File: src/rtl/temp_fan_ctrl.sv
// Purpose: hysteretic fan controller; samples temp once per SAMPLE_DIV cycles, confirms trends, drives PWM.
// Latency: one cycle from a sample_tick to the updated state/alarm; fan_pwm follows duty one cycle later.
// Backpressure: none; free-running block, enable=0 parks everything except the PWM counter.
//
// Ports:
//   clk, reset     - rising-edge clock, synchronous active-high reset
//   temp[5:0]      - unsigned temperature in degrees C
//   enable         - controller enable; low forces fan off and restarts the sample divider
//   sample_tick    - one-cycle pulse in the cycle temp is sampled
//   fan_on         - fan requested (ON or HOLD)
//   fan_pwm        - registered PWM drive
//   alarm          - registered over-temperature flag
//   state[1:0]     - OFF=00, ARM=01, ON=10, HOLD=11
module temp_fan_ctrl #(
    parameter int         SAMPLE_DIV = 100000,
    parameter int         CONFIRM    = 4,
    parameter logic [5:0] T_ON       = 6'd27,
    parameter logic [5:0] T_OFF      = 6'd24,
    parameter logic [5:0] T_ALARM    = 6'd40
) (
    input  logic       clk,
    input  logic       reset,
    input  logic [5:0] temp,
    input  logic       enable,
    output logic       sample_tick,
    output logic       fan_on,
    output logic       fan_pwm,
    output logic       alarm,
    output logic [1:0] state
);

    localparam int               DIV_W    = $clog2(SAMPLE_DIV);
    localparam logic [DIV_W-1:0] DIV_LAST = DIV_W'(SAMPLE_DIV - 1);
    localparam logic [3:0]       CONF_N   = 4'(CONFIRM);

    typedef enum logic [1:0] {
        S_OFF  = 2'b00,
        S_ARM  = 2'b01,
        S_ON   = 2'b10,
        S_HOLD = 2'b11
    } state_t;

    state_t           state_q, state_d;
    logic [3:0]       conf_q, conf_d;
    logic [DIV_W-1:0] div_q, div_d;
    logic [3:0]       pwm_cnt_q, pwm_cnt_d;
    logic [5:0]       temp_q, temp_d;
    logic             alarm_q, alarm_d;
    logic             fan_pwm_q, fan_pwm_d;
    logic [3:0]       conf_inc;
    logic [4:0]       duty;

    assign sample_tick = enable && (div_q == DIV_LAST);
    assign fan_on      = (state_q == S_ON) || (state_q == S_HOLD);
    assign fan_pwm     = fan_pwm_q;
    assign alarm       = alarm_q;
    assign state       = state_q;
    assign conf_inc    = conf_q + 4'd1;

    // Duty is taken from registered state so the PWM never sees a mid-cycle decision.
    always_comb begin
        duty = 5'd0;
        if (alarm_q) begin
            duty = 5'd16;
        end else if (fan_on) begin
            if (temp_q <= 6'd31)      duty = 5'd8;
            else if (temp_q <= 6'd35) duty = 5'd12;
            else                      duty = 5'd16;
        end
    end

    always_comb begin
        state_d   = state_q;
        conf_d    = conf_q;
        div_d     = div_q;
        temp_d    = temp_q;
        alarm_d   = alarm_q;
        pwm_cnt_d = pwm_cnt_q + 4'd1;
        fan_pwm_d = enable && ({1'b0, pwm_cnt_q} < duty);

        if (!enable) begin
            // Divider parks at 0, so re-enabling restarts a full sample period.
            state_d = S_OFF;
            conf_d  = 4'd0;
            div_d   = '0;
            alarm_d = 1'b0;
        end else begin
            div_d = (div_q == DIV_LAST) ? '0 : div_q + 1'b1;
            if (sample_tick) begin
                temp_d = temp;
                if (temp >= T_ALARM) begin
                    // Over-temperature overrides any pending confirmation.
                    alarm_d = 1'b1;
                    state_d = S_ON;
                    conf_d  = 4'd0;
                end else begin
                    alarm_d = 1'b0;
                    unique case (state_q)
                        S_OFF, S_ARM: begin
                            if (temp > T_ON) begin
                                // OFF holds conf_q=0, so conf_inc is 1 on the first hot sample.
                                if (conf_inc == CONF_N) begin
                                    state_d = S_ON;
                                    conf_d  = 4'd0;
                                end else begin
                                    state_d = S_ARM;
                                    conf_d  = conf_inc;
                                end
                            end else begin
                                state_d = S_OFF;
                                conf_d  = 4'd0;
                            end
                        end
                        S_ON, S_HOLD: begin
                            if (temp <= T_OFF) begin
                                if (conf_inc == CONF_N) begin
                                    state_d = S_OFF;
                                    conf_d  = 4'd0;
                                end else begin
                                    state_d = S_HOLD;
                                    conf_d  = conf_inc;
                                end
                            end else begin
                                state_d = S_ON;
                                conf_d  = 4'd0;
                            end
                        end
                        default: begin
                            state_d = S_OFF;
                            conf_d  = 4'd0;
                        end
                    endcase
                end
            end
        end
    end

    always_ff @(posedge clk) begin
        if (reset) begin
            state_q   <= S_OFF;
            conf_q    <= 4'd0;
            div_q     <= '0;
            pwm_cnt_q <= 4'd0;
            temp_q    <= 6'd0;
            alarm_q   <= 1'b0;
            fan_pwm_q <= 1'b0;
        end else begin
            state_q   <= state_d;
            conf_q    <= conf_d;
            div_q     <= div_d;
            pwm_cnt_q <= pwm_cnt_d;
            temp_q    <= temp_d;
            alarm_q   <= alarm_d;
            fan_pwm_q <= fan_pwm_d;
        end
    end

endmodule

File: config.mk
export PLATFORM = asap7
export DESIGN_NAME = temp_fan_ctrl
export DESIGN_NICKNAME = d
export VERILOG_FILES = /design/src/rtl/temp_fan_ctrl.sv
export SDC_FILE = /design/constraint.sdc
export NUM_CORES = 1
export LEC_CHECK = 0
export ABC_AREA = 1
export BUFFER_PORTS_ARGS = -buffer_cell BUFx2_ASAP7_75t_R
export CAP_MARGIN = 20
export CORE_MARGIN = 2.5
export CORE_UTILIZATION = 50
export CORNER = TC
export DETAILED_ROUTE_END_ITERATION = 10
export GPL_TIMING_DRIVEN = 0
export PLACE_DENSITY = 0.78
export SYNTH_ARGS = -nofsm -noshare
export SYNTH_HDL_FRONTEND = slang
export SYNTH_SLANG_ARGS = --single-unit
File: constraint.sdc
# times in ps, capacitances in fF
create_clock -name clk -period 655 [get_ports clk]
set_clock_uncertainty 15 [all_clocks]
set_input_delay 98.25 -clock clk [delete_from_list [all_inputs] [get_ports clk]]
set_output_delay 98.25 -clock clk [all_outputs]
set_load 5 [all_outputs]
==> out/metrics.csv, run 1 <==
stage;metric;value;unit
setup_path;FF-to-FF path depth;7;
routing;post-route antenna net violation count;0;
die;die area;159;µm²
hold_path;Hold Path Stages;1;
setup_path;max incr delay on CP;69;ps
power_and_ir_drop;internal power;82.6;µW
setup_path;Critical Path RT;542;ps
layout;diode count;0;
place;global placement routability congestion;0.524;
clock_network;Worst-Skew Late Latency;53;ps
synth;ys flop type;DFFHQNx1;
synth;Mapped Cells;225;
routing;Via density;5.63;
hold_path;min-delay src;temp_q[4]$_SDFFE_PP0P_;
layout;layout cell share with drive strength beyond 1;0.283;
global_route;vias in the first global route;1645;
clock_network;CTS Buffer Depth;2;
setup_path;Reg-to-Reg Start;div_q[0]$_SDFF_PP0_;
place;Post-DP Area;31.4;µm²
clock_network;Post-CTS Resized;0;
routing;Residual DRC;0;
setup_path;Setup Crit Path Kind;reg -> out;
clock_network;hold buffers post-CTS;0;
die;Core ar.;54.7;µm²
die;Die Height;12.6;µm
power_and_ir_drop;Leakage Power;0.0291;µW
routing;Top Layer Used;M5;
routing;vias post-DR;1695;
routing;final wirelength;415;µm
clock_network;CTS H-Tree Depth;2;
synth;area leader, netlist;DFFHQNx1;
setup_path;WP data arrival;258;ps
routing;Iter 0 DRT Violations;32;
timing;Worst slew margin;0.753;
layout;final instance area;32.2;µm²
synth;top cell type's share of synthesized area;0.334;
layout;post-route insts no fill;301;
place;IO Port Bufs;14;
routing;TritonRoute pass-1 iters;2;
die;Std-Cell Rows;27;
layout;fin util;0.589;
setup_path;Crit. End Element;primary output;
clock_network;TritonCTS Buffers;5;
place;Setup WS pre-CTS;344;ps
global_route;total grt overflow;0;
timing;Setup violations, final;0;
routing;M2 wire length;172;µm
timing;RSZ-0062 raised after global routing;no;
setup_path;FF-to-FF End;div_q[2]$_SDFF_PP0_;
timing;Final min period;371;ps
timing;Slew Viols, Final;0;
synth;commonest cells in the synthesized netlist;NAND2x1, DFFHQNx1, INVx1;
timing;Fin. Hold Viols;0;
global_route;Global Route Usage Sum;0.0327;
place;Cells after DPL;293;
die;DIE WIDTH;12.6;µm
timing;Final Cycle Share;0.566;
layout;fin nets;255;
timing;actual slew at the worst max-slew pin;79.1;ps
synth;register area share after synthesis;0.334;
global_route;first-pass GRT wire length;703;µm
power_and_ir_drop;Switching Share;0.245;
clock_network;postcts setup bufs;0;
power_and_ir_drop;Psw;26.9;µW
synth;syn nets;234;
routing;M3 WL post-DR;195;µm
power_and_ir_drop;Gate power share;0.076;
power_and_ir_drop;share of power burned in registers;0.552;
synth;Synth area leaders;DFFHQNx1, NAND2x1, NOR2x1;
synth;Ys Warns;1;
flow_run;Max Cap Violations;0;
layout;P&R area growth vs syn;11.8;%
synth;Avg Cell Area, Syn;0.128;µm²
timing;fin worst setup slack;284;ps
synth;Unique masters post-synth;28;
timing;setup_tns;0;ps
setup_path;R2R Setup Slk;375;ps
layout;filler cell count;315;
global_route;largest net degree at the start of global routing;11;
setup_path;worst setup path start;div_q[9]$_SDFF_PP0_;
routing;routed wl M4;39;µm
routing;routed wire length per instance;1.38;µm
timing;Max Clk Rate;2700;MHz
hold_path;min-delay worst type;reg -> reg;
clock_network;CTS Sinks;33;
run_status;status;finished clean;
hold_path;hold-critical path endpoint;temp_q[4]$_SDFFE_PP0P_;
power_and_ir_drop;Power Dens Cells;3400;nW/µm²
setup_path;CP startpoint kind;flip-flop;
synth;asr flop ratio synth;0;
synth;area of the mapped netlist;28.8;µm²
setup_path;crit path max fanout;5;
clock_network;CTS tree;done;
die;# IOs;15;
setup_path;Slowest-stage cell, CP;DFFHQNx1;
synth;most common cell in the synthesized netlist;NAND2x1;
die;Starting Density;0.527;
place;post-DP HPWL;327;µm
setup_path;crit-path cells;NOR2x1 > AND4x1 > AND5x1 > BUFx2;
power_and_ir_drop;Clk pwr share;0.372;
clock_network;Reg clk slew, reported paths;33;ps
power_and_ir_drop;VDD IR max;1000;µV
synth;#FFs+latches synth;33;
clock_network;Clk Tree Root Cell;BUFx2;
stage by stage:
step / total power, µW / hold WS, ps
floorplan: 69.3 / 36.0
global placement: 71.4 / 37.6
detailed placement: 71.5 / 38.1
CTS: 110 / 37.1
global route: 112 / 37.2
finish: 109 / 36.4
critical path: cells and delay by family, from the launching register on:
| family | cells | cell delay, ps |
|---|---|---|
| buffers and inverters | 1 | 29 |
| flip-flops | 1 | 69 |
| AND/OR/NAND/NOR | 3 | 108 |
worst max path at each step:
| stage | to | cells past startpoint | slack, ps |
|---|---|---|---|
| floorplan | sample_tick | 3 | 362 |
| global placement | sample_tick | 4 | 345 |
| detailed placement | sample_tick | 4 | 344 |
| CTS | sample_tick | 4 | 283 |
| global route | sample_tick | 5 | 276 |
| finish | sample_tick | 4 | 284 |
flip-flops by register name (all words and copies together) (netlist names):
name / cells
fan_pwm: 1
pwm_cnt_q: 4
state: 2
div_q: 17
conf_q: 4
temp_q: 4
alarm: 1
cell type report:
class,instances,area [µm²],area share
multi-input combinational,152,16.9,0.524
tap,54,1.57,0.0488
clock buffer,8,0.802,0.0249
timing repair buffer,14,1.02,0.0317
sequential,33,9.62,0.299
inverter,36,1.69,0.0525
buffer,4,0.627,0.0194
layer usage:
layer | track usage | vias to the layer above
M7 | 0 | -
M6 | 0 | 0
M5 | 0.00902 | 0
M4 | 0.0209 | 12
M3 | 0.0629 | 51
M2 | 0.0665 | 884
M1 | - | 748
cell usage in the layout (no fill, tap or decap), types with 4 or more instances in the layout:
cell / count
NOR2x2: 5
DFFHQNx1: 33
AOI21x1: 14
AND3x4: 8
AND3x1: 9
OAI21x1: 13
AND2x2: 10
BUFx2: 20
INVx1: 33
NAND2x1: 35
NAND3x1: 6
XOR2x2: 4
NOR2x1: 23
OA21x2: 6
NAND2x2: 4
power groups by stage:
stage	logic [µW]	clock network [µW]	registers [µW]
2_1_floorplan	6.30	0	63.0
3_3_place_gp	8.34	0	63.1
3_5_place_dp	8.39	0	63.1
4_1_cts	8.41	41.3	60.4
5_1_grt	8.78	43.0	60.4
6_report	8.36	40.7	60.4
cell families after synthesis:
group | after synthesis | synth area share
AO/OA/AOI/OAI | 36 | 0.140
XOR/XNOR | 5 | 0.0278
buffers and inverters | 40 | 0.0804
flip-flops | 33 | 0.334
AND/OR/NAND/NOR | 111 | 0.419
(Power assumes the default switching activity.)
==> inputs of run 2 (changes only) <==
--- a/config.mk
+++ b/config.mk
@@ -5,7 +5,7 @@
 export SDC_FILE = /design/constraint.sdc
 export NUM_CORES = 1
 export LEC_CHECK = 0
-export ABC_AREA = 1
+export ABC_AREA = 0
 export BUFFER_PORTS_ARGS = -buffer_cell BUFx2_ASAP7_75t_R
 export CAP_MARGIN = 20
 export CORE_MARGIN = 2.5
@@ -13,7 +13,7 @@
 export CORNER = TC
 export DETAILED_ROUTE_END_ITERATION = 10
 export GPL_TIMING_DRIVEN = 0
-export PLACE_DENSITY = 0.78
+export PLACE_DENSITY = 0.81
 export SYNTH_ARGS = -nofsm -noshare
 export SYNTH_HDL_FRONTEND = slang
 export SYNTH_SLANG_ARGS = --single-unit
==> constraint.sdc (replaced) <==
# times in ps, capacitances in fF
create_clock -name clk -period 310 [get_ports clk]
set_clock_uncertainty 15 [all_clocks]
set_input_delay 46.5 -clock clk [delete_from_list [all_inputs] [get_ports clk]]
set_output_delay 46.5 -clock clk [all_outputs]
set_load 5 [all_outputs]
==> out/metrics.csv, run 2 <==
stage;metric;value;unit
clock_network;CTS tree;done;
die;# IOs;15;
clock_network;TritonCTS Buffers;5;
timing;fin worst setup slack;-17.4;ps
routing;vias post-DR;1645;
run_status;failing checks;setup timing;
routing;routed wire length per instance;1.60;µm
global_route;Global Route Usage Sum;0.0365;
synth;Ys Warns;1;
clock_network;CTS Buffer Depth;2;
global_route;largest net degree at the start of global routing;11;
global_route;M4 Use GR;0.0148;
synth;Mapped Cells;170;
setup_path;FF-to-FF path depth;6;
synth;most common cell in the synthesized netlist;DFFHQNx1;
global_route;M3 GRT Util;0.0716;
synth;area of the mapped netlist;23.0;µm²
layout;final instance area;28.2;µm²
die;Std-Cell Rows;24;
clock_network;Worst-Skew Late Latency;51;ps
clock_network;CTS Sinks;33;
synth;area leader, netlist;DFFHQNx1;
setup_path;Buf/Inv on CP;1;
clock_network;Clk Tree Root Cell;BUFx2;
synth;ys flop type;DFFHQNx1;
routing;post-route antenna net violation count;0;
synth;Avg Cell Area, Syn;0.135;µm²
clock_network;Reg clk slew, reported paths;32;ps
setup_path;CP startpoint kind;flip-flop;
layout;P&R area growth vs syn;22.4;%
timing;Worst slew margin;0.802;
routing;TritonRoute pass-1 iters;4;
layout;layout cell share with drive strength beyond 1;0.425;
setup_path;Slowest-stage cell, CP;DFFHQNx1;
routing;Residual DRC;0;
flow_run;Max Cap Violations;0;
timing;Max Clk Rate;3050;MHz
synth;Synth area leaders;DFFHQNx1, NAND2x1, AND3x1;
timing;actual slew at the worst max-slew pin;63.5;ps
layout;diode count;0;
clock_network;CTS H-Tree Depth;2;
routing;Via density;6.28;
layout;most frequent cells in the layout;DFFHQNx1, BUFx3, BUFx2;
power_and_ir_drop;Pwr Total;227;µW
timing;Slew Viols, Final;0;
synth;asr flop ratio synth;0;
layout;most common cell after layout, fill and taps aside;DFFHQNx1;
place;global placement routability congestion;0.566;
die;die area;139;µm²
synth;#FFs+latches synth;33;
clock_network;hold buffers post-CTS;0;
place;Post-DP Area;25.4;µm²
synth;top cell type's share of synthesized area;0.419;
hold_path;min-delay worst type;in -> reg;
routing;Iter 0 DRT Violations;54;
routing;final wirelength;418;µm
synth;syn nets;179;
power_and_ir_drop;Power Dens Cells;8070;nW/µm²
die;DIE WIDTH;11.8;µm
global_route;M2 GRT Util;0.0834;
setup_path;CP delay by family, top;simple AND/OR/NAND/NOR gates;
hold_path;Hold Path Stages;3;
timing;Final min period;327;ps
layout;Reg with most FFs;div_q;
setup_path;Crit. End Element;primary output;
global_route;vias in the first global route;1557;
setup_path;Setup Crit Path Kind;reg -> out;
global_route;total grt overflow;0;
global_route;first-pass GRT wire length;675;µm
setup_path;instance count on the critical path;4;
die;Starting Density;0.530;
setup_path;crit path max fanout;6;
setup_path;max incr delay on CP;76;ps
setup_path;crit-path cells;OR5x1 > NOR2x1 > AND5x1 > BUFx3;
die;Die Height;11.8;µm
place;post-DP HPWL;297;µm
place;IO Port Bufs;14;
setup_path;WP data arrival;266;ps
synth;commonest cells in the synthesized netlist;DFFHQNx1, NAND2x1, AND3x1;
power_and_ir_drop;Leakage Power;0.0281;µW
die;Core ar.;43.4;µm²
synth;Unique masters post-synth;29;
timing;Fin. Hold Viols;0;
layout;max FFs per register;17;
setup_path;Critical Path RT;249;ps
timing;Final Cycle Share;1.06;
layout;fin nets;222;
timing;RSZ-0062 raised after global routing;yes;
global_route;busiest metal layer after global routing;M2;
run_status;status;complete, but fails checks;
power_and_ir_drop;VDD IR max;1990;µV
synth;register area share after synthesis;0.419;
timing;Setup violations, final;2;
[run 2: cell count changes after synthesis, sizes merged, moves of 5 or more]
| cell | before | now |
|---|---|---|
| OR3 | 3 | 10 |
| OAI21 | 13 | 8 |
| NAND2 | 39 | 16 |
| OR2 | 0 | 6 |
| AOI21 | 14 | 1 |
| OR4 | 0 | 5 |
| INV | 36 | 14 |
| OR5 | 0 | 8 |
| NAND3 | 7 | 0 |
| NOR2 | 28 | 8 |
[run 2: worst paths after layout]
| check | slack, ps | from | end |
|---|---|---|---|
| max | -17 | div_q[7]$_SDFF_PP0_ | sample_tick |
| min | 4 | reset | state[1]$_SDFFE_PP0P_ |
| max reg2reg | -2 | div_q[6]$_SDFF_PP0_ | div_q[14]$_SDFF_PP0_ |
| min reg2reg | 51 | alarm$_SDFFE_PP0P_ | fan_pwm$_SDFF_PP0_ |
[run 2: cell type report]
type | count | area, µm²
timing repair buffer | 36 | 2.96
inverter | 14 | 0.627
tap | 48 | 1.40
fill | 228 | 15.2
multi-input combinational | 118 | 12.2
sequential | 33 | 9.62
clock buffer | 8 | 0.802
buffer | 5 | 0.510
[run 2: tightest hold or removal path, cell delays in order]
cell,delay [ps]
BUFx2,16
OR3x1,17
OAI21x1,9
[run 2: repair_timing]
action                     CTS  global route
gates resized for setup      1             0
pin swaps                    3             8
cloned                       0             0
setup endpoints to repair   10             9
setup buffers               14             8
[run 2: power by group]
part | total [µW] | internal (µW) | leakage (µW) | switching, µW
Clock | 85.0 | 41.5 | 0.000921 | 43.4
Combinational | 14.4 | 7.16 | 0.0199 | 7.25
Sequential | 128 | 127 | 0.00724 | 1.31
Total | 227 | 175 | 0.0281 | 52.0
[run 2: cells by family after synthesis]
family	synth area share
buffers and inverters	0.0495
and+or+nand+nor	0.342
DFF	0.419
AOI/OAI and AO/OA	0.134
xor gates and xnor gates	0.0558
[run 2: metal layers]
metal,part of all wire,wire [µm]
M2,0.43,178
M3,0.49,203
M4,0.077,32
M5,0.0096,4
M6,0,0
M7,0,0
[run 2: stage by stage]
| stage | util | hold WS (ps) | worst slack (ps) | cells | TNS (ps) |
|---|---|---|---|---|---|
| 2_1_floorplan | - | 40.4 | -1.09 | 170 | -1.09 |
| 3_3_place_gp | 0.586 | 43.0 | -11.0 | 232 | -61.3 |
| 3_5_place_dp | 0.586 | 43.6 | -12.2 | 232 | -68.9 |
| 4_1_cts | 0.633 | 4.24 | -16.8 | 254 | -16.8 |
| 5_1_grt | 0.649 | 1.43 | -24.6 | 262 | -34.6 |
| 6_report | 0.649 | 4.38 | -17.4 | 262 | -19.3 |
==> inputs of run 3 (changes only) <==
--- a/config.mk
+++ b/config.mk
@@ -5,7 +5,7 @@
 export SDC_FILE = /design/constraint.sdc
 export NUM_CORES = 1
 export LEC_CHECK = 0
-export ABC_AREA = 0
+export ABC_AREA = 1
 export BUFFER_PORTS_ARGS = -buffer_cell BUFx2_ASAP7_75t_R
 export CAP_MARGIN = 20
 export CORE_MARGIN = 2.5
@@ -13,7 +13,7 @@
 export CORNER = TC
 export DETAILED_ROUTE_END_ITERATION = 10
 export GPL_TIMING_DRIVEN = 0
-export PLACE_DENSITY = 0.81
+export PLACE_DENSITY = 0.8
 export SYNTH_ARGS = -nofsm -noshare
 export SYNTH_HDL_FRONTEND = slang
 export SYNTH_SLANG_ARGS = --single-unit
==> out/metrics.csv, run 3 (synthesis gave the netlist of run 1 again) <==
stage;metric;value;unit
timing;Final Cycle Share;0.970;
flow_run;Max Cap Violations;0;
layout;max FFs per register;17;
timing;RSZ-0062 raised after global routing;no;
global_route;largest net degree at the start of global routing;12;
setup_path;Reg-to-Reg Start;div_q[8]$_SDFF_PP0_;
setup_path;worst setup path start;div_q[9]$_SDFF_PP0_;
die;die area;159;µm²
place;IO Port Bufs;14;
clock_network;Worst-Skew Late Latency;53;ps
routing;Iter 0 DRT Violations;30;
timing;Worst slew margin;0.757;
setup_path;crit path max fanout;5;
die;Starting Density;0.527;
layout;layout cell share with drive strength beyond 1;0.323;
routing;routed wire length per instance;1.34;µm
setup_path;FF-to-FF path depth;8;
global_route;first-pass GRT wire length;726;µm
global_route;M3 GRT Util;0.0664;
routing;final wirelength;421;µm
clock_network;CTS H-Tree Depth;2;
setup_path;capture point of the worst path;sample_tick;
clock_network;CTS Buffer Depth;2;
setup_path;Critical Path RT;249;ps
layout;most frequent cells in the layout;NAND2x1, INVx1, DFFHQNx1;
place;post-DP HPWL;325;µm
global_route;total grt overflow;0;
clock_network;CTS tree;done;
timing;actual slew at the worst max-slew pin;77.6;ps
clock_network;Clk Tree Root Cell;BUFx2;
die;# IOs;15;
timing;setup_tns;0;ps
routing;Via density;5.49;
layout;fin nets;268;
global_route;busiest metal layer after global routing;M2;
routing;vias post-DR;1723;
run_status;status;finished clean;
power_and_ir_drop;VDD IR max;2330;µV
setup_path;CP startpoint kind;flip-flop;
layout;P&R area growth vs syn;16.5;%
setup_path;max incr delay on CP;69;ps
clock_network;Reg clk slew, reported paths;35;ps
die;Core ar.;54.7;µm²
setup_path;R2R Setup Slk;36;ps
timing;Slew Viols, Final;0;
setup_path;Slowest-stage cell, CP;DFFHQNx1;
die;Std-Cell Rows;27;
die;DIE WIDTH;12.6;µm
place;Setup WS pre-CTS;29.9;ps
place;global placement routability congestion;0.521;
power_and_ir_drop;Power Dens Cells;7360;nW/µm²
power_and_ir_drop;Leakage Power;0.0319;µW
global_route;M2 GRT Util;0.0694;
timing;fin worst setup slack;9.43;ps
global_route;vias in the first global route;1685;
setup_path;crit-path cells;NOR2x2 > AND4x1 > AND5x1 > BUFx3;
layout;most common cell after layout, fill and taps aside;NAND2x1;
setup_path;WP data arrival;239;ps
routing;post-route antenna net violation count;0;
global_route;Global Route Usage Sum;0.0338;
layout;Reg with most FFs;div_q;
clock_network;TritonCTS Buffers;5;
routing;Residual DRC;0;
routing;TritonRoute pass-1 iters;2;
setup_path;Crit. End Element;primary output;
hold_path;min-delay worst type;in -> reg;
timing;Max Clk Rate;3330;MHz
layout;diode count;0;
setup_path;Setup Crit Path Kind;reg -> out;
setup_path;FF-to-FF End;div_q[16]$_SDFF_PP0_;
global_route;M4 Use GR;0.0199;
clock_network;CTS Sinks;33;
timing;Setup violations, final;0;
timing;Fin. Hold Viols;0;
die;Die Height;12.6;µm
timing;Final min period;301;ps
run 3: cell types whose count changed in the layout (fill, tap and decap cells not counted), sizes merged, moves of 3 or more:
cell    before  now
NAND3        0    7
OR5          8    0
NAND2       16   39
BUF         49   38
INV         14   37
NOR2         8   28
OR4          5    0
OR3         10    3
AOI211       3    0
AOI21        1   14
OR2          6    0
OAI21        8   13
OA211        4    0
run 3: how the worst min path moves through the flow:
| stage | startpoint | end | depth (start not counted) |
|---|---|---|---|
| 2_1_floorplan | reset | temp_q[2]$_SDFFE_PP0P_ | 1 |
| 3_3_place_gp | temp_q[4]$_SDFFE_PP0P_ | temp_q[4]$_SDFFE_PP0P_ | 1 |
| 3_5_place_dp | temp_q[4]$_SDFFE_PP0P_ | temp_q[4]$_SDFFE_PP0P_ | 1 |
| 4_1_cts | temp[2] | temp_q[2]$_SDFFE_PP0P_ | 3 |
| 5_1_grt | temp[3] | temp_q[3]$_SDFFE_PP0P_ | 3 |
| 6_report | temp[4] | temp_q[4]$_SDFFE_PP0P_ | 3 |
run 3: through the flow:
step | cell area (µm²) | hold slack (ps) | std cells | utilization | total power (µW)
after global routing | 33.6 | 3.09 | 314 | 0.614 | 253
after detailed placement | 31.4 | 38.0 | 293 | 0.574 | 151
after CTS | 33.3 | 1.47 | 310 | 0.608 | 249
final | 33.6 | 4.19 | 314 | 0.614 | 247
after global placement | 31.4 | 37.4 | 293 | 0.574 | 151
after floorplan | 28.8 | 26.2 | 225 | - | 146
run 3: worst max-delay path: cells and delay by family (launching register included):
family        cells  cell delay, ps
buf+inv           1              25
flops             1              69
simple gates      3              91
run 3: power breakdown:
part | total, µW | switching, µW | internal (µW)
clock network | 101 | 45.5 | 55.5
registers | 127 | 1.19 | 126
logic | 18.8 | 11.3 | 7.48
total | 247 | 58.0 | 189
run 3: timing repair:
| item | CTS | global route |
|---|---|---|
| pin swaps | 1 | 1 |
| hold endpoints to repair | 2 | 1 |
| hold buffers | 1 | 1 |
| setup buffers | 8 | 3 |
| gates resized for setup | 1 | 1 |
| setup endpoints to repair | 1 | 1 |
run 3: area by class of cell:
| cell class | instances | area [µm²] |
|---|---|---|
| Fill cell | 280 | 21.1 |
| Multi-Input combinational cell | 152 | 17.0 |
| Sequential cell | 33 | 9.62 |
| Timing Repair Buffer | 27 | 2.14 |
| Inverter | 36 | 1.69 |
| Tap cell | 54 | 1.57 |
| Clock buffer | 7 | 0.919 |
| Buffer | 4 | 0.627 |
| Clock inverter | 1 | 0.0729 |
run 3: layer usage:
| layer | up-vias | wire length (µm) |
|---|---|---|
| M1 | 774 | - |
| M5 | 0 | 6 |
| M2 | 904 | 176 |
| M3 | 37 | 204 |
| M6 | 0 | 0 |
| M4 | 8 | 33 |
| M7 | - | 0 |
